This run uses the IHP SG13G2 PDK with a modified .lib file. The gates' delay, capacitance and power values were changed, so the results differ from those of the original IHP SG13G2. The other PDK files (.lef, .gds, wire RC) are unchanged.

[src/rtl/spu_sequencer_if.sv]
// Sprite command stream between a command producer and the SPU sequencer.
// A command transfers on a rising clock edge where valid and ready are both high.
interface spu_sequencer_if;
  logic        valid;
  logic        ready;
  logic [15:0] x;
  logic [15:0] y;
  logic [31:0] color;  // RGBA, alpha already applied
  logic        last;

  modport master (output valid, x, y, color, last, input ready);
  modport slave  (input valid, x, y, color, last, output ready);
endinterface

[src/rtl/spu_sequencer.sv]
// Tile sequencer for the sprite processing unit: clears a tile, draws each sprite
// over it, then reads the tile back out as a stream of pixels.
module spu_sequencer #(
  parameter  int TILE_SIZE = 10,
  localparam int CW        = $clog2(TILE_SIZE)
) (
  input  logic          i_clock,
  input  logic          i_reset,
  input  logic          i_start,
  input  logic [9:0]    i_tile_x,
  input  logic [9:0]    i_tile_y,
  input  logic [23:0]   i_clear_color,
  spu_sequencer_if.slave sprite,
  output logic          o_spu_enable,
  output logic          o_clear,
  output logic          o_draw_sprite,
  output logic          o_get_color,
  output logic [9:0]    o_tile_x,
  output logic [9:0]    o_tile_y,
  output logic [CW-1:0] o_process_x,
  output logic [CW-1:0] o_process_y,
  output logic [23:0]   o_clear_color,
  output logic [15:0]   o_sprite_x,
  output logic [15:0]   o_sprite_y,
  output logic [31:0]   o_sprite_color,
  input  logic [23:0]   i_spu_color,
  output logic          o_pixel_valid,
  output logic [CW-1:0] o_pixel_x,
  output logic [CW-1:0] o_pixel_y,
  output logic [23:0]   o_pixel_color,
  output logic          o_busy,
  output logic          o_done
);

  localparam logic [CW-1:0] LAST = CW'(TILE_SIZE - 1);

  typedef enum logic [2:0] {IDLE, CLEAR, WAIT_SPRITE, DRAW, READ, FLUSH} state_t;

  typedef struct packed {
    logic spu_enable;
    logic clear;
    logic draw_sprite;
    logic get_color;
    logic sprite_ready;
    logic busy;
    logic done;
  } ctl_t;

  // Control strobes as a pure function of the state they belong to.
  function automatic ctl_t ctl_for(state_t s);
    ctl_t c;
    c      = '0;
    c.busy = (s != IDLE);
    case (s)
      CLEAR:       begin c.spu_enable = 1'b1; c.clear       = 1'b1; end
      DRAW:        begin c.spu_enable = 1'b1; c.draw_sprite = 1'b1; end
      READ:        begin c.spu_enable = 1'b1; c.get_color   = 1'b1; end
      WAIT_SPRITE: c.sprite_ready = 1'b1;
      FLUSH:       c.done         = 1'b1;
      default:     ;
    endcase
    return c;
  endfunction

  state_t          state;
  ctl_t            ctl;
  logic [CW-1:0]   px;
  logic [CW-1:0]   py;
  logic            sprite_last;
  logic            sweep_end;
  logic            sweeping;

  assign sweep_end = (px == LAST) && (py == LAST);
  assign sweeping  = (state == CLEAR) || (state == DRAW) || (state == READ);

  // NOTE: every register of the FSM is assigned with <= so all of them see the
  // pre-edge values of each other; mixing in = here would create order-dependent logic.
  always_ff @(posedge i_clock or posedge i_reset) begin
    if (i_reset) begin
      state          <= IDLE;
      ctl            <= '0;
      px             <= '0;
      py             <= '0;
      o_tile_x       <= '0;
      o_tile_y       <= '0;
      o_clear_color  <= '0;
      o_sprite_x     <= '0;
      o_sprite_y     <= '0;
      o_sprite_color <= '0;
      sprite_last    <= 1'b0;
    end else begin
      // x-fastest sweep that wraps back to (0,0) after the last pixel
      if (sweeping) begin
        if (px == LAST) begin
          px <= '0;
          py <= (py == LAST) ? '0 : py + 1'b1;
        end else begin
          px <= px + 1'b1;
        end
      end

      // NOTE: the strobes are registered together with the state by loading the
      // decode of the next state, so they are glitch-free and aligned with it.
      case (state)
        IDLE: if (i_start) begin
          o_tile_x      <= i_tile_x;
          o_tile_y      <= i_tile_y;
          o_clear_color <= i_clear_color;
          px            <= '0;
          py            <= '0;
          state         <= CLEAR;
          ctl           <= ctl_for(CLEAR);
        end
        CLEAR: if (sweep_end) begin
          state <= WAIT_SPRITE;
          ctl   <= ctl_for(WAIT_SPRITE);
        end
        WAIT_SPRITE: if (sprite.valid && ctl.sprite_ready) begin
          o_sprite_x     <= sprite.x;
          o_sprite_y     <= sprite.y;
          o_sprite_color <= sprite.color;
          sprite_last    <= sprite.last;
          state          <= DRAW;
          ctl            <= ctl_for(DRAW);
        end
        DRAW: if (sweep_end) begin
          state <= sprite_last ? READ : WAIT_SPRITE;
          ctl   <= ctl_for(sprite_last ? READ : WAIT_SPRITE);
        end
        READ: if (sweep_end) begin
          state <= FLUSH;
          ctl   <= ctl_for(FLUSH);
        end
        FLUSH: begin
          state <= IDLE;
          ctl   <= ctl_for(IDLE);
        end
        default: begin
          state <= IDLE;
          ctl   <= ctl_for(IDLE);
        end
      endcase
    end
  end

  // Readout lags the sweep by one cycle to match the SPU's colour latency.
  always_ff @(posedge i_clock or posedge i_reset) begin
    if (i_reset) begin
      o_pixel_valid <= 1'b0;
      o_pixel_x     <= '0;
      o_pixel_y     <= '0;
    end else begin
      o_pixel_valid <= ctl.get_color;
      o_pixel_x     <= px;
      o_pixel_y     <= py;
    end
  end

  assign o_pixel_color = o_pixel_valid ? i_spu_color : '0;

  assign o_spu_enable  = ctl.spu_enable;
  assign o_clear       = ctl.clear;
  assign o_draw_sprite = ctl.draw_sprite;
  assign o_get_color   = ctl.get_color;
  assign sprite.ready  = ctl.sprite_ready;
  assign o_busy        = ctl.busy;
  assign o_done        = ctl.done;
  assign o_process_x   = px;
  assign o_process_y   = py;

endmodule

[src/flat_wrapper.sv]
// flat-port wrapper written by rule: the top's interface ports become plain ports
module spu_sequencer_flat 
#(
  parameter  int TILE_SIZE = 10,
  localparam int CW        = $clog2(TILE_SIZE)
)
  (i_clock, i_reset, i_start, i_tile_x, i_tile_y, i_clear_color, o_spu_enable, o_clear, o_draw_sprite, o_get_color, o_tile_x, o_tile_y, o_process_x, o_process_y, o_clear_color, o_sprite_x, o_sprite_y, o_sprite_color, i_spu_color, o_pixel_valid, o_pixel_x, o_pixel_y, o_pixel_color, o_busy, o_done, sprite_valid, sprite_x, sprite_y, sprite_color, sprite_last, sprite_ready);
  spu_sequencer_if sprite_i ();
  input  logic i_clock;
  input  logic i_reset;
  input  logic i_start;
  input  logic [9:0] i_tile_x;
  input  logic [9:0] i_tile_y;
  input  logic [23:0] i_clear_color;
  output logic o_spu_enable;
  output logic o_clear;
  output logic o_draw_sprite;
  output logic o_get_color;
  output logic [9:0] o_tile_x;
  output logic [9:0] o_tile_y;
  output logic [CW-1:0] o_process_x;
  output logic [CW-1:0] o_process_y;
  output logic [23:0] o_clear_color;
  output logic [15:0] o_sprite_x;
  output logic [15:0] o_sprite_y;
  output logic [31:0] o_sprite_color;
  input  logic [23:0] i_spu_color;
  output logic o_pixel_valid;
  output logic [CW-1:0] o_pixel_x;
  output logic [CW-1:0] o_pixel_y;
  output logic [23:0] o_pixel_color;
  output logic o_busy;
  output logic o_done;
  input wire logic [$bits(sprite_i.valid)-1:0] sprite_valid;
  input wire logic [$bits(sprite_i.x)-1:0] sprite_x;
  input wire logic [$bits(sprite_i.y)-1:0] sprite_y;
  input wire logic [$bits(sprite_i.color)-1:0] sprite_color;
  input wire logic [$bits(sprite_i.last)-1:0] sprite_last;
  output wire logic [$bits(sprite_i.ready)-1:0] sprite_ready;
  assign sprite_i.valid = sprite_valid;
  assign sprite_i.x = sprite_x;
  assign sprite_i.y = sprite_y;
  assign sprite_i.color = sprite_color;
  assign sprite_i.last = sprite_last;
  assign sprite_ready = sprite_i.ready;
  spu_sequencer #(.TILE_SIZE(TILE_SIZE)) u_core (.i_clock(i_clock), .i_reset(i_reset), .i_start(i_start), .i_tile_x(i_tile_x), .i_tile_y(i_tile_y), .i_clear_color(i_clear_color), .sprite(sprite_i), .o_spu_enable(o_spu_enable), .o_clear(o_clear), .o_draw_sprite(o_draw_sprite), .o_get_color(o_get_color), .o_tile_x(o_tile_x), .o_tile_y(o_tile_y), .o_process_x(o_process_x), .o_process_y(o_process_y), .o_clear_color(o_clear_color), .o_sprite_x(o_sprite_x), .o_sprite_y(o_sprite_y), .o_sprite_color(o_sprite_color), .i_spu_color(i_spu_color), .o_pixel_valid(o_pixel_valid), .o_pixel_x(o_pixel_x), .o_pixel_y(o_pixel_y), .o_pixel_color(o_pixel_color), .o_busy(o_busy), .o_done(o_done));
endmodule
[config.mk]
export PLATFORM = ihp-sg13g2
export DESIGN_NAME = spu_sequencer_flat
export DESIGN_NICKNAME = d
export VERILOG_FILES = /design/src/rtl/spu_sequencer_if.sv /design/src/rtl/spu_sequencer.sv /design/src/flat_wrapper.sv
export SDC_FILE = /design/constraint.sdc
export NUM_CORES = 1
export LEC_CHECK = 0
export BUFFER_PORTS_ARGS = -buffer_cell sg13g2_buf_2
export CAP_MARGIN = 20
export CELL_PAD_IN_SITES_DETAIL_PLACEMENT = 1
export CELL_PAD_IN_SITES_GLOBAL_PLACEMENT = 2
export CORE_ASPECT_RATIO = 2
export CORE_MARGIN = 20
export CORE_UTILIZATION = 35
export CTS_BUF_LIST = sg13g2_buf_2
export CTS_CLUSTER_DIAMETER = 60
export DETAILED_ROUTE_END_ITERATION = 6
export LIB_FILES = /design/modified/sg13g2_stdcell_typ_1p20V_25C.lib
export PLACE_DENSITY_LB_ADDON = 0.1
export SETUP_SLACK_MARGIN = 0.3
export SYNTH_ARGS = -nofsm -noshare
export SYNTH_HDL_FRONTEND = slang
export SYNTH_SLANG_ARGS = --single-unit
export TNS_END_PERCENT = 30
[constraint.sdc]
create_clock -name i_clock -period 4.85 [get_ports i_clock]
set_input_delay 0.97 -clock i_clock [delete_from_list [all_inputs] [get_ports i_clock]]
set_output_delay 0.97 -clock i_clock [all_outputs]
set_load 0.01 [all_outputs]
[ihp-sg13g2_excerpts/config.mk]
# Some lines of ihp-sg13g2/config.mk
# The design's config.mk overrides what is set with ?=.
export DONT_USE_CELLS += \
sg13g2_lgcp_1 \
sg13g2_sighold \
sg13g2_slgcp_1 \
sg13g2_dfrbp_2
export CORE_MARGIN ?= 17.5
export PLACE_DENSITY ?= 0.65
export MIN_ROUTING_LAYER    ?= Metal2
export MAX_ROUTING_LAYER    ?= Metal5
[ihp-sg13g2_excerpts/tech.lef]
# Some lines of ihp-sg13g2/lef/sg13g2_tech.lef
LAYER Metal1
  TYPE ROUTING ;
  DIRECTION HORIZONTAL ;
  PITCH 0.42 ;
  WIDTH 0.16 ;
END Metal1
LAYER Metal2
  TYPE ROUTING ;
  DIRECTION VERTICAL ;
  PITCH 0.48 ;
  WIDTH 0.20 ;
END Metal2
LAYER Metal3
  TYPE ROUTING ;
  DIRECTION HORIZONTAL ;
  PITCH 0.42 ;
  WIDTH 0.20 ;
END Metal3
LAYER Metal4
  TYPE ROUTING ;
  DIRECTION VERTICAL ;
  PITCH 0.48 ;
  WIDTH 0.20 ;
END Metal4
LAYER Metal5
  TYPE ROUTING ;
  DIRECTION HORIZONTAL ;
  PITCH 0.42 ;
  WIDTH 0.20 ;
END Metal5
# Some lines of ihp-sg13g2/lef/sg13g2_stdcell.lef
SITE CoreSite
  CLASS CORE ;
  SIZE 0.48 BY 3.78 ;
END CoreSite
[ihp-sg13g2_excerpts/setRC.tcl]
# Some lines of ihp-sg13g2/setRC.tcl
# kohm/um and pF/um, for estimates until the routed wires are extracted.
set_layer_rc -layer Metal2 -resistance 2.53519E-03 -capacitance 1.69121E-04
set_layer_rc -layer Metal3 -resistance 1.54329E-03 -capacitance 1.82832E-04
set_layer_rc -layer Metal4 -resistance 6.31424E-04 -capacitance 1.66454E-04
set_layer_rc -layer Metal5 -resistance 6.84051E-04 -capacitance 8.57431E-05
set_wire_rc -signal -resistance 2.07259E-03 -capacitance 1.73072E-04
set_wire_rc -clock -resistance 2.48603E-03 -capacitance 1.44812E-04
[ihp-sg13g2_excerpts/modified/cells.lib]
/* modified .lib (not the original values) */
/* Excerpt of the modified library that the flow read. Cells: for some kinds of gate, the type with
   the most total area after synthesis of the first run. It also covers part of the worst setup path
   after synthesis of the first run. Some of that path's arcs have their delay table, with only the
   index points near the path's slews and loads. The other tables are samples, cut to their first
   index points. Other cells, attributes and tables are omitted. */
/* /design/modified/sg13g2_stdcell_typ_1p20V_25C.lib (modified) */
library (sg13g2_stdcell_typ_1p20V_25C) {
  delay_model : table_lookup;
  capacitive_load_unit (1,pf);
  leakage_power_unit : "1pW";
  time_unit : "1ns";
  voltage_unit : "1V";
  input_threshold_pct_fall : 50;
  input_threshold_pct_rise : 50;
  nom_voltage : 1.2;
  output_threshold_pct_fall : 50;
  output_threshold_pct_rise : 50;
  slew_lower_threshold_pct_fall : 20;
  slew_lower_threshold_pct_rise : 20;
  slew_upper_threshold_pct_fall : 80;
  slew_upper_threshold_pct_rise : 80;
  power_lut_template (POWER_7x7ds1) {
    variable_1 : input_transition_time;
    variable_2 : total_output_net_capacitance;
  }
  lu_table_template (TIMING_DELAY_7x7ds1) {
    variable_1 : input_net_transition;
    variable_2 : total_output_net_capacitance;
  }
  power_lut_template (passive_POWER_7x1ds1) {
    variable_1 : input_transition_time;
  }
  cell (sg13g2_a21o_1) {
    area : 12.7008;
    cell_leakage_power : 229.529;
    pin (X) {
      direction : "output";
      function : "((A1*A2)+B1)";
      max_capacitance : 0.3;
      timing () {
        related_pin : "A1";
        timing_sense : positive_unate;
        timing_type : combinational;
        cell_rise (TIMING_DELAY_7x7ds1) {
          index_1 ("0.0186, 0.0966");
          index_2 ("0.001, 0.0234");
          values ( \
            "0.054115, 0.101478", \
            "0.0781508, 0.125598" \
          );
        }
      }
    }
    pin (A1) {
      direction : "input";
      capacitance : 0.00209254;
    }
    pin (A2) {
      direction : "input";
      capacitance : 0.00216165;
    }
    pin (B1) {
      direction : "input";
      capacitance : 0.00202636;
    }
  }
  cell (sg13g2_and2_1) {
    area : 9.072;
    cell_leakage_power : 178.893;
    pin (X) {
      direction : "output";
      function : "(A*B)";
      max_capacitance : 0.3;
      timing () {
        related_pin : "B";
        timing_sense : positive_unate;
        timing_type : combinational;
        cell_rise (TIMING_DELAY_7x7ds1) {
          index_1 ("0.0186, 0.0966, 0.174");
          index_2 ("0.001, 0.0234");
          values ( \
            "0.0729903, 0.143898", \
            "0.104835, 0.176556", \
            "0.126546, 0.199501" \
          );
        }
      }
      internal_power () {
        related_pin : "B";
        rise_power (POWER_7x7ds1) {
          index_1 ("0.0186, 0.0966, 0.174");
          index_2 ("0.001, 0.0234, 0.039");
          values ( \
            "0.00929715, 0.00977599, 0.00977879", \
            "0.00900383, 0.00943248, 0.00954709", \
            "0.00895039, 0.00930771, 0.00934907" \
          );
        }
      }
    }
    pin (A) {
      direction : "input";
      capacitance : 0.0020849;
    }
    pin (B) {
      direction : "input";
      capacitance : 0.00207962;
    }
  }
  cell (sg13g2_buf_2) {
    area : 9.072;
    cell_leakage_power : 243.27;
    pin (X) {
      direction : "output";
      function : "A";
      max_capacitance : 0.6;
      timing () {
        related_pin : "A";
        timing_sense : positive_unate;
        timing_type : combinational;
        cell_rise (TIMING_DELAY_7x7ds1) {
          index_1 ("0.0186, 0.0966");
          index_2 ("0.001, 0.0468");
          values ( \
            "0.0426119, 0.0959135", \
            "0.0710664, 0.125189" \
          );
        }
      }
    }
    pin (A) {
      direction : "input";
      capacitance : 0.00196444;
    }
  }
  cell (sg13g2_dfrbpq_1) {
    area : 48.9888;
    cell_leakage_power : 949.56;
    pin (Q) {
      direction : "output";
      function : "IQ";
      max_capacitance : 0.3;
      timing () {
        related_pin : "CLK";
        timing_sense : non_unate;
        timing_type : rising_edge;
        cell_rise (TIMING_DELAY_7x7ds1) {
          index_1 ("0.0186, 0.0966");
          index_2 ("0.001, 0.0234");
          values ( \
            "0.12505, 0.177245", \
            "0.155106, 0.207762" \
          );
        }
      }
    }
    pin (CLK) {
      direction : "input";
      capacitance : 0.00224344;
      internal_power () {
        rise_power (passive_POWER_7x1ds1) {
          index_1 ("0.0186, 0.0966, 0.174");
          values ( \
            "0.0125934, 0.012153, 0.0121831" \
          );
        }
      }
    }
    pin (D) {
      direction : "input";
      capacitance : 0.00114989;
    }
    pin (RESET_B) {
      direction : "input";
      capacitance : 0.00412019;
    }
    ff (IQ,IQN) {
      clear : "RESET_B'";
      clocked_on : "CLK";
      next_state : "D";
    }
  }
  cell (sg13g2_inv_1) {
    area : 5.4432;
    cell_leakage_power : 73.0837;
    pin (Y) {
      direction : "output";
      function : "!(A)";
      max_capacitance : 0.3;
      timing () {
        related_pin : "A";
        timing_sense : negative_unate;
        timing_type : combinational;
        cell_rise (TIMING_DELAY_7x7ds1) {
          index_1 ("0.0186, 0.0966");
          index_2 ("0.001, 0.0234, 0.039");
          values ( \
            "0.0185082, 0.0764072, 0.115323", \
            "0.0358501, 0.114641, 0.155108" \
          );
        }
      }
    }
    pin (A) {
      direction : "input";
      capacitance : 0.00266673;
    }
  }
  cell (sg13g2_mux2_1) {
    area : 18.144;
    cell_leakage_power : 436.02;
    pin (X) {
      direction : "output";
      function : "(!S*A0)+(S*A1)";
      max_capacitance : 0.3;
      timing () {
        related_pin : "A0";
        timing_sense : positive_unate;
        timing_type : combinational;
        cell_rise (TIMING_DELAY_7x7ds1) {
          index_1 ("0.0186, 0.0966, 0.174");
          index_2 ("0.001, 0.0234, 0.039");
          values ( \
            "0.0676534, 0.128128, 0.16614", \
            "0.0980647, 0.158824, 0.196918", \
            "0.118759, 0.180283, 0.2185" \
          );
        }
      }
      internal_power () {
        related_pin : "S";
        rise_power (POWER_7x7ds1) {
          index_1 ("0.0186, 0.0966");
          index_2 ("0.001, 0.0234, 0.039");
          values ( \
            "0.0111644, 0.0116326, 0.0116664", \
            "0.0110521, 0.0114965, 0.0115683" \
          );
        }
      }
    }
    pin (A0) {
      direction : "input";
      capacitance : 0.00255811;
    }
    pin (A1) {
      direction : "input";
      capacitance : 0.00265384;
    }
    pin (S) {
      direction : "input";
      capacitance : 0.00464629;
    }
  }
  cell (sg13g2_nand3_1) {
    area : 9.072;
    cell_leakage_power : 96.7751;
    pin (Y) {
      direction : "output";
      function : "!(A*B*C)";
      max_capacitance : 0.3;
      timing () {
        related_pin : "A";
        timing_sense : negative_unate;
        timing_type : combinational;
        cell_rise (TIMING_DELAY_7x7ds1) {
          index_1 ("0.0186, 0.0966");
          index_2 ("0.001, 0.0234");
          values ( \
            "0.0171645, 0.0598894", \
            "0.0330271, 0.0886866" \
          );
        }
      }
    }
    pin (A) {
      direction : "input";
      capacitance : 0.00276458;
    }
    pin (B) {
      direction : "input";
      capacitance : 0.00288911;
    }
    pin (C) {
      direction : "input";
      capacitance : 0.00286;
    }
  }
  cell (sg13g2_nor2_1) {
    area : 7.2576;
    cell_leakage_power : 101.167;
    pin (Y) {
      direction : "output";
      function : "!(A+B)";
      max_capacitance : 0.3;
      timing () {
        related_pin : "A";
        timing_sense : negative_unate;
        timing_type : combinational;
        cell_rise (TIMING_DELAY_7x7ds1) {
          index_1 ("0.0186, 0.0966, 0.174");
          index_2 ("0.001, 0.0234, 0.039");
          values ( \
            "0.0406895, 0.167729, 0.254815", \
            "0.0636423, 0.197919, 0.285297", \
            "0.076114, 0.22426, 0.312753" \
          );
        }
      }
    }
    pin (A) {
      direction : "input";
      capacitance : 0.0022197;
    }
    pin (B) {
      direction : "input";
      capacitance : 0.00213091;
    }
  }
  cell (sg13g2_o21ai_1) {
    area : 9.072;
    cell_leakage_power : 157.034;
    pin (Y) {
      direction : "output";
      function : "!((A1+A2)*B1)";
      max_capacitance : 0.3;
      timing () {
        related_pin : "A1";
        timing_sense : negative_unate;
        timing_type : combinational;
        cell_rise (TIMING_DELAY_7x7ds1) {
          index_1 ("0.0186, 0.0966");
          index_2 ("0.001, 0.0234, 0.039");
          values ( \
            "0.0447838, 0.14983, 0.221759", \
            "0.0638834, 0.171541, 0.24366" \
          );
        }
      }
    }
    pin (A1) {
      direction : "input";
      capacitance : 0.00300068;
    }
    pin (A2) {
      direction : "input";
      capacitance : 0.00297313;
    }
    pin (B1) {
      direction : "input";
      capacitance : 0.00285657;
    }
  }
  cell (sg13g2_or2_1) {
    area : 9.072;
    cell_leakage_power : 189.577;
    pin (X) {
      direction : "output";
      function : "(A+B)";
      max_capacitance : 0.3;
      timing () {
        related_pin : "A";
        timing_sense : positive_unate;
        timing_type : combinational;
        cell_rise (TIMING_DELAY_7x7ds1) {
          index_1 ("0.0186, 0.0966");
          index_2 ("0.001, 0.0234");
          values ( \
            "0.0501664, 0.108883", \
            "0.0832421, 0.142425" \
          );
        }
      }
    }
    pin (A) {
      direction : "input";
      capacitance : 0.00224656;
    }
    pin (B) {
      direction : "input";
      capacitance : 0.00209038;
    }
  }
}
The following results are with the modified .lib, not the original.
# == Cells and area after synthesis of the first run, for the excerpt's cell types ==
# synth_cell_usage
cell,count,total_area_um2
dfrbpq_1,136,6662.5
mux2_1,113,2050.3
and2_1,26,235.9
buf_2,11,99.8
nand3_1,10,90.7
a21o_1,5,63.5
o21ai_1,7,63.5
nor2_1,5,36.3
inv_1,5,27.2
or2_1,2,18.1
other types (15),46,486.1
total,366,9833.9

# == Worst setup path after synthesis of the first run, arc by arc ==
# OpenSTA, ideal clock, no wires.
# synth_path_start
path_kind,input port to output port
port_arrival_ns,0.9700
# synth_path_arcs
cell,pins,edges,in_slew_ns,fanout,load_pF,arc_delay_ns,t_out_ns
and2_1,B -> X,rise -> rise,0.0000,1,0.0100,0.0938,1.0638
# synth_path_end
arrival_ns,1.0638
required_time_ns,3.8800
setup_slack_ns,2.8162

The following results are with the modified .lib, not the original.
==> results, run 1 <==
- The placement row count is 62.
- The TritonCTS clock tree is built.
- The wire length on Metal2 is 13.2 mm.
- The number of distinct library cells after synthesis is 25.
- The kind of start point of the critical path is an input pin.
- The congestion estimate from routability-driven global placement came to 0.657.
- The endpoint class of the critical path is a primary output.
- The achievable frequency is 465 MHz.
- The cell with the largest stage delay on the worst path is and2_1.
- The Yosys warning count is 1.
- The filler cells instantiated in the layout total 1827.
- The H-tree was split into 5 levels.
- Of all nets on the critical path, the largest fanout is 1.
- In this run the tightest slew margin relative to its limit is 89.2%.
- The sum of Metal3 wire segment lengths after detailed routing is ~13 mm.
- Summing the sequential cell areas from Yosys gives 67.7% of the chip area.
- In the layout the commonest cells are buf_2 (341), dfrbpq_1 (136), mux2_1 (113), buf_1 (49), and2_1 (26).
- The commonest non-fill, non-tap cell in the layout is buf_2.
- The clock network is responsible for 14.5% of the overall power.
- The total length of routed wires is 25.9 mm.
- In this run the count of I/O pins placed on the die edge is roughly 290.
- The critical path class is in2out.
- The clock latency at the later pin of the worst-skew pair is 0.29 ns.
- STA puts the critical path data arrival time at 1.18 ns.
- The number of buffers on the longest clock path is 3.
- Averaged over all synthesized cells, the footprint is 26.9 um^2.
- Dividing the final minimum period by the clock period gives 44.4%.
- The signal on the critical path passes through buf_2 -> and2_1 -> buf_2.
- The clock arrives with 0.0119 ns of skew.
- The final reports fail on max-fanout violations.
- The number of nets in the layout is 874.
- The overall routing resource usage is 7.96%.
- The violation count after the first detailed-routing iteration is around 110.
- The internal power is between 2 and 3 mW.
- The detailed placer's ending HPWL is between 20 and 25 mm.
- Counting every net in the synthesized netlist gives between 500 and 600.
- The number of max-fanout violations in the final report is 1.
- The number of failing hold endpoints at the final stage is 0.
- The share of post-route cells with drive strength above 1 is 46.4%.
- The switching power is 0.524 mW.
- In this run the clock root is driven by a buf_2.
- The cell area that synthesis handed to floorplanning was 0.00983 mm^2.
- The quantity of hold-fixing buffers added after cts is 0.
- In this design, the critical path's most frequently occurring cell is buf_2.
- The post-detailed-route via-to-cell ratio is about 5.4.
- Broken down by cell family, the worst path's largest delay share belongs to buffers and inverters.
- The diode insertion count for antenna repair is 0.
- Counting the buffers created by CTS gives 49.
- Once the clock tree was built, the resizer swapped 0 gates to a different size.
- The count of buffer and inverter cells on the critical path is 2.
- Compared with the post-synthesis result, the final layout area differs by 33.4%.
- After layout, the minimum clock period comes to 2.15 ns.
- The flow ran to the end, but the final reports show violations.
- The leftover overflow at the end of global routing is 0.
- The first global-routing pass estimated 37.5 mm of wire.
- The die extent in y is 277 um.
- Setup violations remaining at the end of the flow were counted as 0.
- The number of slew-limit violations in the final report is 0.
- Clock-pin slew was measured on the worst setup and hold paths at 0.04 ns.
- The clock net in this run drives a total of approximately 140 sinks.
- In this run, flip-flops and latches consume between 60 and 70% of the power.
- The total power divided by cell area is roughly 230 mW/mm^2.
- The number of global-route vias before repair came to 4432.
- After synthesis the netlist holds a flip-flop and latch count of 136.
- The region available for standard cell placement spans 0.0277 mm^2.
- In this run the static leakage power is 1780 nW.
- The critical path's largest stage delay is 0.10 ns.
- The starting utilization of the core area is a little over a third.
- The die width is 159 um.
- Setup repair after global routing left no endpoint under its margin.
- The number of well taps is 0.
- For the pin with the worst max-slew slack, the measured transition is 0.270 ns.
- The maximum ir drop on the vdd rail is 2.09 mV.
- The count of nets left with antenna violations once routing finished came out at 0.
- The part of the total power dissipated in combinational logic is between 15 and 20%.
- Dividing the detail-routed wire length by the instance count gives 34.8 um.
- Hold is met by approximately 0.19 ns.
- Before antenna repair, the detailed router went through 4 iterations.
- Input and output buffers added on the ports amount to around 300.
- Summed over all nets, wire length on Metal4 after detailed routing comes to 56 um.
- The synthesized netlist cell count is 366.
- The worst endpoint required time is 3.88 ns.
- The post-CTS setup buffer count is 0.
- The residual DRC count is 0.
- The switching power as a share of total power is between 10% and 20%.
- The overall via count from detail_route is 4018.
- The largest net degree at the start of global routing is 17.
- The worst hold path belongs to the class reg2reg.
- The total negative slack is 0 ns.
- The number of antenna violations at the first check in global routing is 0.
- The die outline area is 0.0439 mm^2.
- The count of max-cap constraint violations is 0.
==> worst paths after layout <==
path                                            start  cells past startpoint                       end  slack [ns]
worst min-delay path            u_core.o_process_y[0]                      0       u_core.o_pixel_y[0]        0.19
worst min register to register  u_core.o_process_y[0]                      0       u_core.o_pixel_y[0]        0.19
max in group asynchronous                     i_reset                      7      u_core.o_sprite_x[7]        3.12
worst max register to register        u_core.state[0]                      8  u_core.o_clear_color[20]        3.48
worst max-delay path                   i_spu_color[8]                      3          o_pixel_color[8]        2.70
min in group asynchronous                     i_reset                      2       u_core.o_pixel_y[3]        0.93
==> kinds of logic (layout without fill, tap and decap cells) <==
family,count (synthesis),after routing,synth area share [%]
AO/OA/AOI/OAI,19,19,1.99
buffers and inverters,26,403,2.42
flip-flops,136,136,67.7
multiplexers,113,113,20.8
AND/OR/NAND/NOR,72,72,6.99
==> synthesized netlist by cell type <==
cell	instances	area, um^2
buf_1	6	43.5
nor2_1	5	36.3
nor3_1	3	27.2
nand2_1	5	36.3
and3_1	2	25.4
or2_1	2	18.1
buf_2	11	99.8
dfrbpq_1	136	6660
nor2_2	1	10.9
and4_1	1	14.5
nor3_2	2	32.7
a22oi_1	3	32.5
nand3_1	10	90.7
a21oi_1	4	36.3
nor4_2	1	21.8
mux2_1	113	2050
buf_4	3	43.5
nand2b_1	8	72.6
o21ai_1	7	63.5
a21o_1	5	63.5
nor2b_1	3	27.2
nand3b_1	3	38.1
buf_8	1	23.6
and2_1	26	236
inv_1	5	27.2
==> through the flow <==
step / power, mW / std cells / util [%] / cell area, um^2 / setup slack [ns]
6_report: 3.08 / 743 / 47.4 / 13100 / 2.70
5_1_grt: 3.21 / 743 / 47.4 / 13100 / 2.69
4_1_cts: 3.10 / 743 / 47.4 / 13100 / 2.70
3_5_place_dp: 2.66 / 686 / 45.6 / 12600 / 2.69
3_3_place_gp: 2.65 / 686 / 45.6 / 12600 / 2.70
2_1_floorplan: 2.40 / 366 / - / 9830 / 2.07
==> cell type report <==
cell class / instances / area [um^2] / share of cell area, %
flip-flops and latches: 136 / 6660 / 50.8
clock inverters: 8 / 43.5 / 0.332
repair buffers: 341 / 3000 / 22.9
clock buffers: 49 / 445 / 3.39
inverters: 5 / 27.2 / 0.207
multi-input cells: 204 / 2930 / 22.4
==> metal layers <==
layer	up-vias	part of all wire, %	track usage (%)
Metal4	0	0.22	0.0208
Metal1	2125	-	-
Metal2	1869	51	19.1
Metal3	24	49	13.4
Metal5	-	0	0
==> sequential cells by signal (all words and copies together), names as in the netlist, 3 cells and up <==
signal                 cells
u_core.o_pixel_x           4
u_core.o_process_y         4
u_core.o_process_x         4
u_core.o_sprite_color     32
u_core.o_tile_x           10
u_core.o_clear_color      24
u_core.o_sprite_y         16
u_core.state               3
u_core.o_pixel_y           4
u_core.o_tile_y           10
u_core.o_sprite_x         16
==> power groups by stage <==
| stage | logic (mW) | clock network, mW | registers (mW) |
|---|---|---|---|
| final | 0.498 | 0.447 | 2.13 |
| after global routing | 0.546 | 0.514 | 2.15 |
| after CTS | 0.510 | 0.457 | 2.14 |
| after detailed placement | 0.509 | 0 | 2.15 |
| after global placement | 0.500 | 0 | 2.15 |
| after floorplan | 0.211 | 0 | 2.19 |
Power figures use the tool's default switching activity.
==> inputs of run 2 (changes only) <==
- CORE_UTILIZATION: 35 -> 32
- clock period: 4.85 -> 2.05 ns (I/O delays scaled with it)
The following results are with the modified .lib, not the original.
==> run 2 against run 1 <==
Against the previous run: power up 140%; hold slack worse by 0.011 ns; worst setup slack worse by 1.8 ns; die area rose by 7.5%; cell count increased by 0.13%; global-route usage decreased by 0.61 points; the flow still finishes with violations (max-fanout violations); critical endpoint is now o_pixel_color[7]; utilization decreased by 3.4 points; cell area about the same; sequential share of layout area barely moved.
==> results, run 2 (synthesized netlist as in run 1, its figures left out) <==
- The flow ran to the end, but the final reports show violations.
- The number of slew-limit violations in the final report came to 0 (unchanged).
- The register bank with the most flops is u_core.o_sprite_color.
- The number of search-and-repair iterations in the first detailed-routing pass is 4 (unchanged).
- The number of clock buffers inserted by TritonCTS was 49 (unchanged).
- The endpoint class of the critical path is a primary output.
- The data arrival time of the critical path is 0.76 ns (-0.42 ns).
- The number of max-fanout violations in the final report came to 1 (unchanged).
- In this run the most critical hold path is launched from u_core.o_get_color.
- The critical register-to-register path startpoint is u_core.state[0].
- Setup repair after global routing left no endpoint under its margin.
- The relative contribution of the clock network to total power is 14.6% (about the same).
- The leakage dissipation was 2040 nW (+15%).
- The maximum level of the CTS H-tree is 5 (unchanged).
- The master cell of the clock root buffer is buf_2.
- The checks that failed: max-fanout violations.
- The first element of the critical path is u_core.o_pixel_valid.
- The count of endpoints failing setup in the final report is 0 (unchanged).
- The switching power is 1.25 mW (+140%).
- The number of buffers on the longest clock path is 3 (unchanged).
- The signal on the critical path passes through buf_1 -> and2_1 -> buf_2.
- The clock slew at the register clock pins of the worst setup and hold paths is 0.04 ns (about the same).
- The total negative slack is 0 ns (unchanged).
- The port buffer count came to 292 (unchanged).
- The number of well taps came to 0 (unchanged).
- The number of global-route vias before repair is 4566 (+3.0%).
- The number of nets in the layout is 875 (+0.11%).
- The signed area change from the synthesized netlist to the final layout is 33.5% (about the same).
- The number of gates resized after CTS is 0 (unchanged).
- The number of placed I/O pins is 293 (unchanged).
- The count of max-cap constraint violations is 0 (unchanged).
- The leftover overflow at the end of global routing is 0 (unchanged).
- The clock latency at the later pin of the worst-skew pair is 0.29 ns (about the same).
- The top cell types in the final layout, fill and taps aside, are buf_2 (343), dfrbpq_1 (136), mux2_1 (113), buf_1 (48), and2_1 (26).
- TritonCTS built the clock tree.
- The die width is 164 um (+3.4%).
- The worst min-delay path class is reg2reg.
- The final weighted congestion in routability-driven placement is 0.557 (-15%).
- The total length of routed wires is 26.3 mm (+1.5%).
- The kind of start point of the critical path is a register.
- The starting utilization of the core area is 33.0% (-2.6 points).
- The detail-routed net length per standard cell is 35.3 um (+1.4%).
- The period utilization is 56.8%.
- The core footprint came to 0.0298 mm^2 (+7.8%).
- The post-CTS setup buffer count is 0 (unchanged).
- The worst hold-check slack is 0.178 ns (-0.0107 ns).
- The detailed placer's ending HPWL is 21.6 mm (+0.31%).
- The largest registers in the layout are u_core.o_sprite_color (32), u_core.o_clear_color (24).
- The clock sink count is 136 (unchanged).
- The critical path's largest stage delay is 0.19 ns (+0.09 ns).
- The achievable frequency is around 860 MHz.
- The number of antenna violations at the first check in global routing is 0 (unchanged).
- The fraction of the core area covered by cells at the end of the flow is 44.0% (-3.4 points).
- The quantity of hold-fixing buffers added after cts was 0 (unchanged).
- The library cell used most frequently in the layout, excluding fill and tap cells, is buf_2.
- The clock period minus final worst setup slack is about 1.2 ns.
- The die extent in y is 288 um (+3.9%).
- The count of nets left with antenna violations after detail routing is 0 (unchanged).
- The total power divided by cell area is 555 mW/mm^2 (+140%).
- The violation count after the first detailed-routing iteration came to 152 (+35%).
- The overall routing resource usage came to 7.35% (-0.61 points).
- The diode insertion count for antenna repair was 0 (unchanged).
- The overall via count from detail_route is 3998 (-0.50%).
- The maximum ir drop on the vdd rail is 5.34 mV (+160%).
- The biggest fanout along the worst timing path is 8 (+7).
- The internal power is 6.03 mW (+140%).
- The flip-flop count of the largest register, all copies and words added is 32 (unchanged).
- The die outline area was 0.0472 mm^2 (+7.5%).
- The post-detailed-route via-to-cell ratio was 5.37 (-0.63%).
- The part of the total power dissipated in combinational logic is 16.2% (about the same).
- The worst slew margin relative to its limit is 88.2% (-1.0 points).
- The power share of the sequential group is 69.2% (about the same).
- The first-pass GRT wire length came to 37.2 mm (-1.0%).
- The slew of the pin with the lowest slew margin is 0.296 ns (+0.0263 ns).
- The critical path is of the reg2out type.
- The worst clock skew is 0.0143 ns (+0.00234 ns).
- The residual DRC count is 0 (unchanged).
- The placement row count is 64 (+3.2%).
- The number of failing hold endpoints at the final stage is 0 (unchanged).
- The switching power as a share of total power is 17.2% (+0.13 points).
- The share of post-route cells with drive strength above 1 is 46.8% (+0.34 points).
- The slowest stage of the critical path belongs to the cell dfrbpq_1.
- The largest net degree at the start of global routing is 17 (unchanged).
- The worst endpoint required time is 1.64 ns (-2.24 ns).
[run 2: critical path: cells and delay by family, from the launching register on]
| kind | cells | cell delay, ns |
|---|---|---|
| DFF | 1 | 0.19 |
| buffers and inverters | 2 | 0.18 |
| and+or+nand+nor | 1 | 0.10 |
[run 2: through the flow]
step           instance area (um^2)  cells  power [mW]  setup WS (ns)
6_report                      13100    744        7.29          0.885
5_1_grt                       13100    744        7.61          0.731
4_1_cts                       13100    744        7.36          0.832
3_5_place_dp                  12600    687        6.29          0.632
3_3_place_gp                  12600    687        6.27          0.672
2_1_floorplan                  9840    366        5.67          0.640
[run 2: layout make-up]
class,instances,area (um^2)
clock buffer,49,445
inverter,5,29.0
timing repair buffer,342,3020
sequential,136,6660
fill,1999,16700
clock inverter,8,43.5
multi-input combinational,204,2930
[run 2: final timing paths]
kind	to	slack, ns	cells past startpoint
max	o_pixel_color[7]	0.88	3
min	u_core.o_pixel_valid	0.18	0
max reg2reg	u_core.o_clear_color[22]	0.88	7
min reg2reg	u_core.o_pixel_valid	0.18	0
max in group asynchronous	u_core.o_sprite_color[9]	1.16	6
min in group asynchronous	u_core.o_sprite_color[7]	0.32	2
[run 2: power groups by stage]
stage               Combinational [mW]  Clock (mW)  Sequential (mW)
floorplan                        0.500           0             5.17
global placement                  1.18           0             5.09
detailed placement                1.20           0             5.09
CTS                               1.20        1.10             5.05
global route                      1.29        1.24             5.08
finish                            1.18        1.06             5.04
[run 2: routing by layer]
| metal | routed length (um) | vias up | part of all wire (%) | track usage (%) |
|---|---|---|---|---|
| Metal1 | - | 2121 | - | - |
| Metal2 | 12900 | 1869 | 49 | 17.2 |
| Metal3 | 13300 | 8 | 50 | 12.7 |
| Metal4 | 88 | 0 | 0.33 | 0 |
| Metal5 | 0 | - | 0 | 0 |
==> inputs of run 3 (changes only) <==
- ABC_AREA: unset -> 1
- clock period: 2.05 -> 1.1 ns (I/O delays scaled with it)
The following results are with the modified .lib, not the original.
==> run 3 against run 2 <==
Against the previous run: the flow still finishes with violations (max-fanout violations); critical endpoint is now o_pixel_color[15]; critical path depth grew 1; cell count grew 9.5%; highest routed layer unchanged; area after synthesis grew 3.4%.
==> results, run 3 <==
- The die width is 166 um (+1.3%).
- The mean instance size in the synthesized netlist is 24.9 um^2 (-7.2%).
- The biggest fanout along the worst timing path came to 8 (unchanged).
- The reg-to-reg setup timing slack is 0.29 ns (-0.59 ns).
- The maximum ir drop on the vdd rail is 12.1 mV (+130%).
- The worst slew margin relative to its limit is 92.8% (+4.6 points).
- The achievable frequency is 1080 MHz.
- The count of endpoints failing setup in the final report is 0 (unchanged).
- The quantity of hold-fixing buffers added after cts is 0 (unchanged).
- The cell accounting for the most synthesized area is dfrbpq_1.
- The worst endpoint required time is 0.88 ns (-0.76 ns).
- The post-detailed-route via-to-cell ratio is 5.21 (-3.0%).
- The source of the worst hold timing path is sprite_x[3].
- The internal power is 8.61 mW (+43%).
- The leakage dissipation is 2070 nW (+1.3%).
- The residual DRC count is 0 (unchanged).
- The port buffer count is 292 (unchanged).
- Setup repair after global routing could not meet its margin everywhere.
- The TritonCTS clock tree is built.
- The count of max-cap constraint violations came to 0 (unchanged).
- The total length of routed wires came to 27.9 mm (+6.1%).
- Relative to the synthesized area, the layout overhead comes to 39.8%.
- The share of post-route cells with drive strength above 1 is 52.1% (+5.4 points).
- The first-pass GRT wire length is 39.8 mm (+7.1%).
- The total standard cell area after synthesis is 0.0102 mm^2 (+3.4%).
- The leftover overflow at the end of global routing is 0 (unchanged).
- Ranked by flip-flop count, first place goes to u_core.o_sprite_color.
- The final weighted congestion in routability-driven placement is 0.635 (+14%).
- The maximum level of the CTS H-tree is 5 (unchanged).
- The flip-flop count of the largest register, all copies and words added is 32 (unchanged).
- The overall routing resource usage is 7.63% (+0.28 points).
- The number of well taps is 0 (unchanged).
- The number of max-fanout violations in the final report is 1 (unchanged).
- The fraction of the core area covered by cells at the end of the flow came to 46.0% (+2.0 points).
- The number of distinct library cells after synthesis is 20 (-20%).
- The number of slew-limit violations in the final report was 0 (unchanged).
- The total power consumption of the routed design is 9.79 mW (+34%).
- The total power divided by cell area is 688 mW/mm^2 (+24%).
- The dominant cell by count in the synthesized netlist is dfrbpq_1.
- The run finished, with violations left.
- The area taken by flip-flops and latches is 0.00667 mm^2 (+0.16%).
- The placement row count was 65 (+1.6%).
- In the layout the commonest cells are buf_2 (326), dfrbpq_1 (130), mux2_1 (109), buf_1 (55), buf_8 (34).
- In this run the worst hold path is classified as in2reg.
- The cell count after placement was 735 (+7.0%).
- The number of nets in the layout came to 946 (+8.1%).
- The filler cell count is 2005 (+0.30%).
- The number of search-and-repair iterations in the first detailed-routing pass is 4 (unchanged).
- The endpoint of the worst register-to-register path is u_core.o_sprite_color[18].
- The final critical path takes up between 80% and 90% of the cycle.
- The largest net degree at the start of global routing came to 17 (unchanged).
- The number of buffers on the longest clock path came to 3 (unchanged).
- STA classifies the critical path endpoint as a primary output.
- The clock slew at the register clock pins of the worst setup and hold paths is 0.04 ns (about the same).
- The number of antenna violations at the first check in global routing was 0 (unchanged).
- The synthesized netlist cell count is 408 (+11%).
- The dominant register cell in the synthesized netlist is dfrbpq_1.
- The die extent in y is 292 um (+1.5%).
- The starting utilization of the core area is 32.9% (-0.034 points).
- Ranked by total cell area, the synthesized netlist is headed by dfrbpq_1 (66%), mux2_1 (19%), nand2_1 (3.9%), inv_1 (2.2%), buf_16 (2.2%).
- The switching power as a share of total power is 12.0% (-5.1 points).
- The combined area of the multi-input logic cells is 0.00287 mm^2 (-2.0%).
- The detail-routed net length per standard cell is 34.2 um (-3.2%).
- The core footprint was 0.0309 mm^2 (+3.5%).
- The die outline area is 0.0485 mm^2 (+2.8%).
- The share of the synthesized area in the top cell type is 65.5% (-2.2 points).
- The number of placed I/O pins is 293 (unchanged).
- The kind of start point of the critical path is a register.
- Tracing the worst setup path back leads to its startpoint at u_core.o_pixel_valid.
- The part of the total power dissipated in combinational logic is 2.5% (-14 points).
- The total negative slack is 0 ns (unchanged).
- The power share of the sequential group is 77.3% (+8.1 points).
- The largest registers in the layout are u_core.o_sprite_color (32), u_core.o_clear_color (24).
- The count of cells along the worst register-to-register path is 6 (-1).
- The overall via count from detail_route is 4250 (+6.3%).
- The worst hold-check slack is 0.0781 ns (-0.0995 ns).
- The synthesized net count is 545 (+8.3%).
- The switching power is 1.18 mW (-5.8%).
- The commonest non-fill, non-tap cell in the layout is buf_2.
- The worst path in the final design needs a cycle of 0.922 ns, including I/O delays and setup.
- The commonest cells after synthesis are dfrbpq_1 (136), mux2_1 (109), nand2_1 (55).
- The critical path class is reg2out.
- The final reports fail on max-fanout violations.
- The number of non-filler instances in the completed layout came to 815 (+9.5%).
- The share of the yosys chip area belonging to registers is 65.5% (-2.2 points).
- The number of global-route vias before repair is 4905 (+7.4%).
- The worst clock skew is 0.0171 ns (+0.00280 ns).
- The detailed placer's ending HPWL came to 22.9 mm (+5.9%).
- The clock latency at the later pin of the worst-skew pair is 0.29 ns (about the same).
- The relative contribution of the clock network to total power came to 20.2% (+5.6 points).
- The number of clock buffers inserted by TritonCTS is 49 (unchanged).
- The critical register-to-register path startpoint is u_core.state[2].
- The critical path ends at o_pixel_color[15].
- The master cell of the clock root buffer is buf_2.
- The number of storage elements in the synthesis netlist is 136 (unchanged).
- The violation count after the first detailed-routing iteration is 126 (-17%).
- The clock sink count was 136 (unchanged).
- The diode insertion count for antenna repair is 0 (unchanged).
- The count of nets left with antenna violations after detail routing is 0 (unchanged).
- The Yosys warning count is 1 (unchanged).
- The number of failing hold endpoints at the final stage was 0 (unchanged).
- The data arrival time of the critical path is 0.70 ns (-0.06 ns).
- The slew of the pin with the lowest slew margin was 0.180 ns (-0.116 ns).
-- run 3: cell type report --
type / count / area share, %
clock buffers: 49 / 3.13
flip-flops and latches: 136 / 46.9
repair buffers: 373 / 27.5
multi-input cells: 207 / 20.2
inverters: 42 / 1.93
clock inverters: 8 / 0.306
-- run 3: worst min path at each step --
stage                                       to  cells past startpoint
after global routing        u_core.sprite_last                      2
after CTS                   u_core.sprite_last                      2
after floorplan            u_core.o_pixel_x[1]                      0
final                     u_core.o_sprite_x[3]                      2
after detailed placement  u_core.o_pixel_valid                      0
after global placement    u_core.o_pixel_valid                      0
-- run 3: per-stage QoR --
| stage | instance area (um^2) | setup slack, ns |
|---|---|---|
| after floorplan | 10200 | 0.302 |
| after CTS | 13700 | 0.174 |
| after detailed placement | 12800 | 0.130 |
| after global placement | 12800 | 0.158 |
| after global routing | 14200 | 0.0711 |
| final | 14200 | 0.178 |
-- run 3: what timing repair did --
| action | 4_1_cts | 5_1_grt |
|---|---|---|
| gates resized for setup | 63 | 58 |
| endpoints found under the setup margin | 145 | 226 |
| pin swaps | 4 | 2 |
| setup buffers | 7 | 16 |
-- run 3: kinds of logic after synthesis --
group	synth area share, %
buffers and inverters	7.14
AO/OA/AOI/OAI	2.00
multiplexers	19.4
flip-flops	65.5
AND/OR/NAND/NOR	5.92
-- run 3: critical path: stages, from the launching register on --
cell      delay [ns]
dfrbpq_2        0.19
buf_8           0.08
nand2_1         0.04
inv_1           0.04
buf_2           0.06
-- run 3: power by group through the flow --
| stage | clock [mW] | combinational [mW] | sequential, mW |
|---|---|---|---|
| global route | 2.30 | 0.264 | 7.55 |
| floorplan | 0 | 0.0380 | 7.64 |
| detailed placement | 0 | 0.239 | 7.64 |
| CTS | 2.04 | 0.243 | 7.56 |
| finish | 1.98 | 0.242 | 7.56 |
| global placement | 0 | 0.235 | 7.65 |
-- run 3: layer usage --
layer	wire (um)	track usage, %	vias up
Metal1	-	-	2260
Metal2	13600	17.2	1971
Metal3	14300	13.7	19
Metal4	73	0	0
Metal5	0	0	-
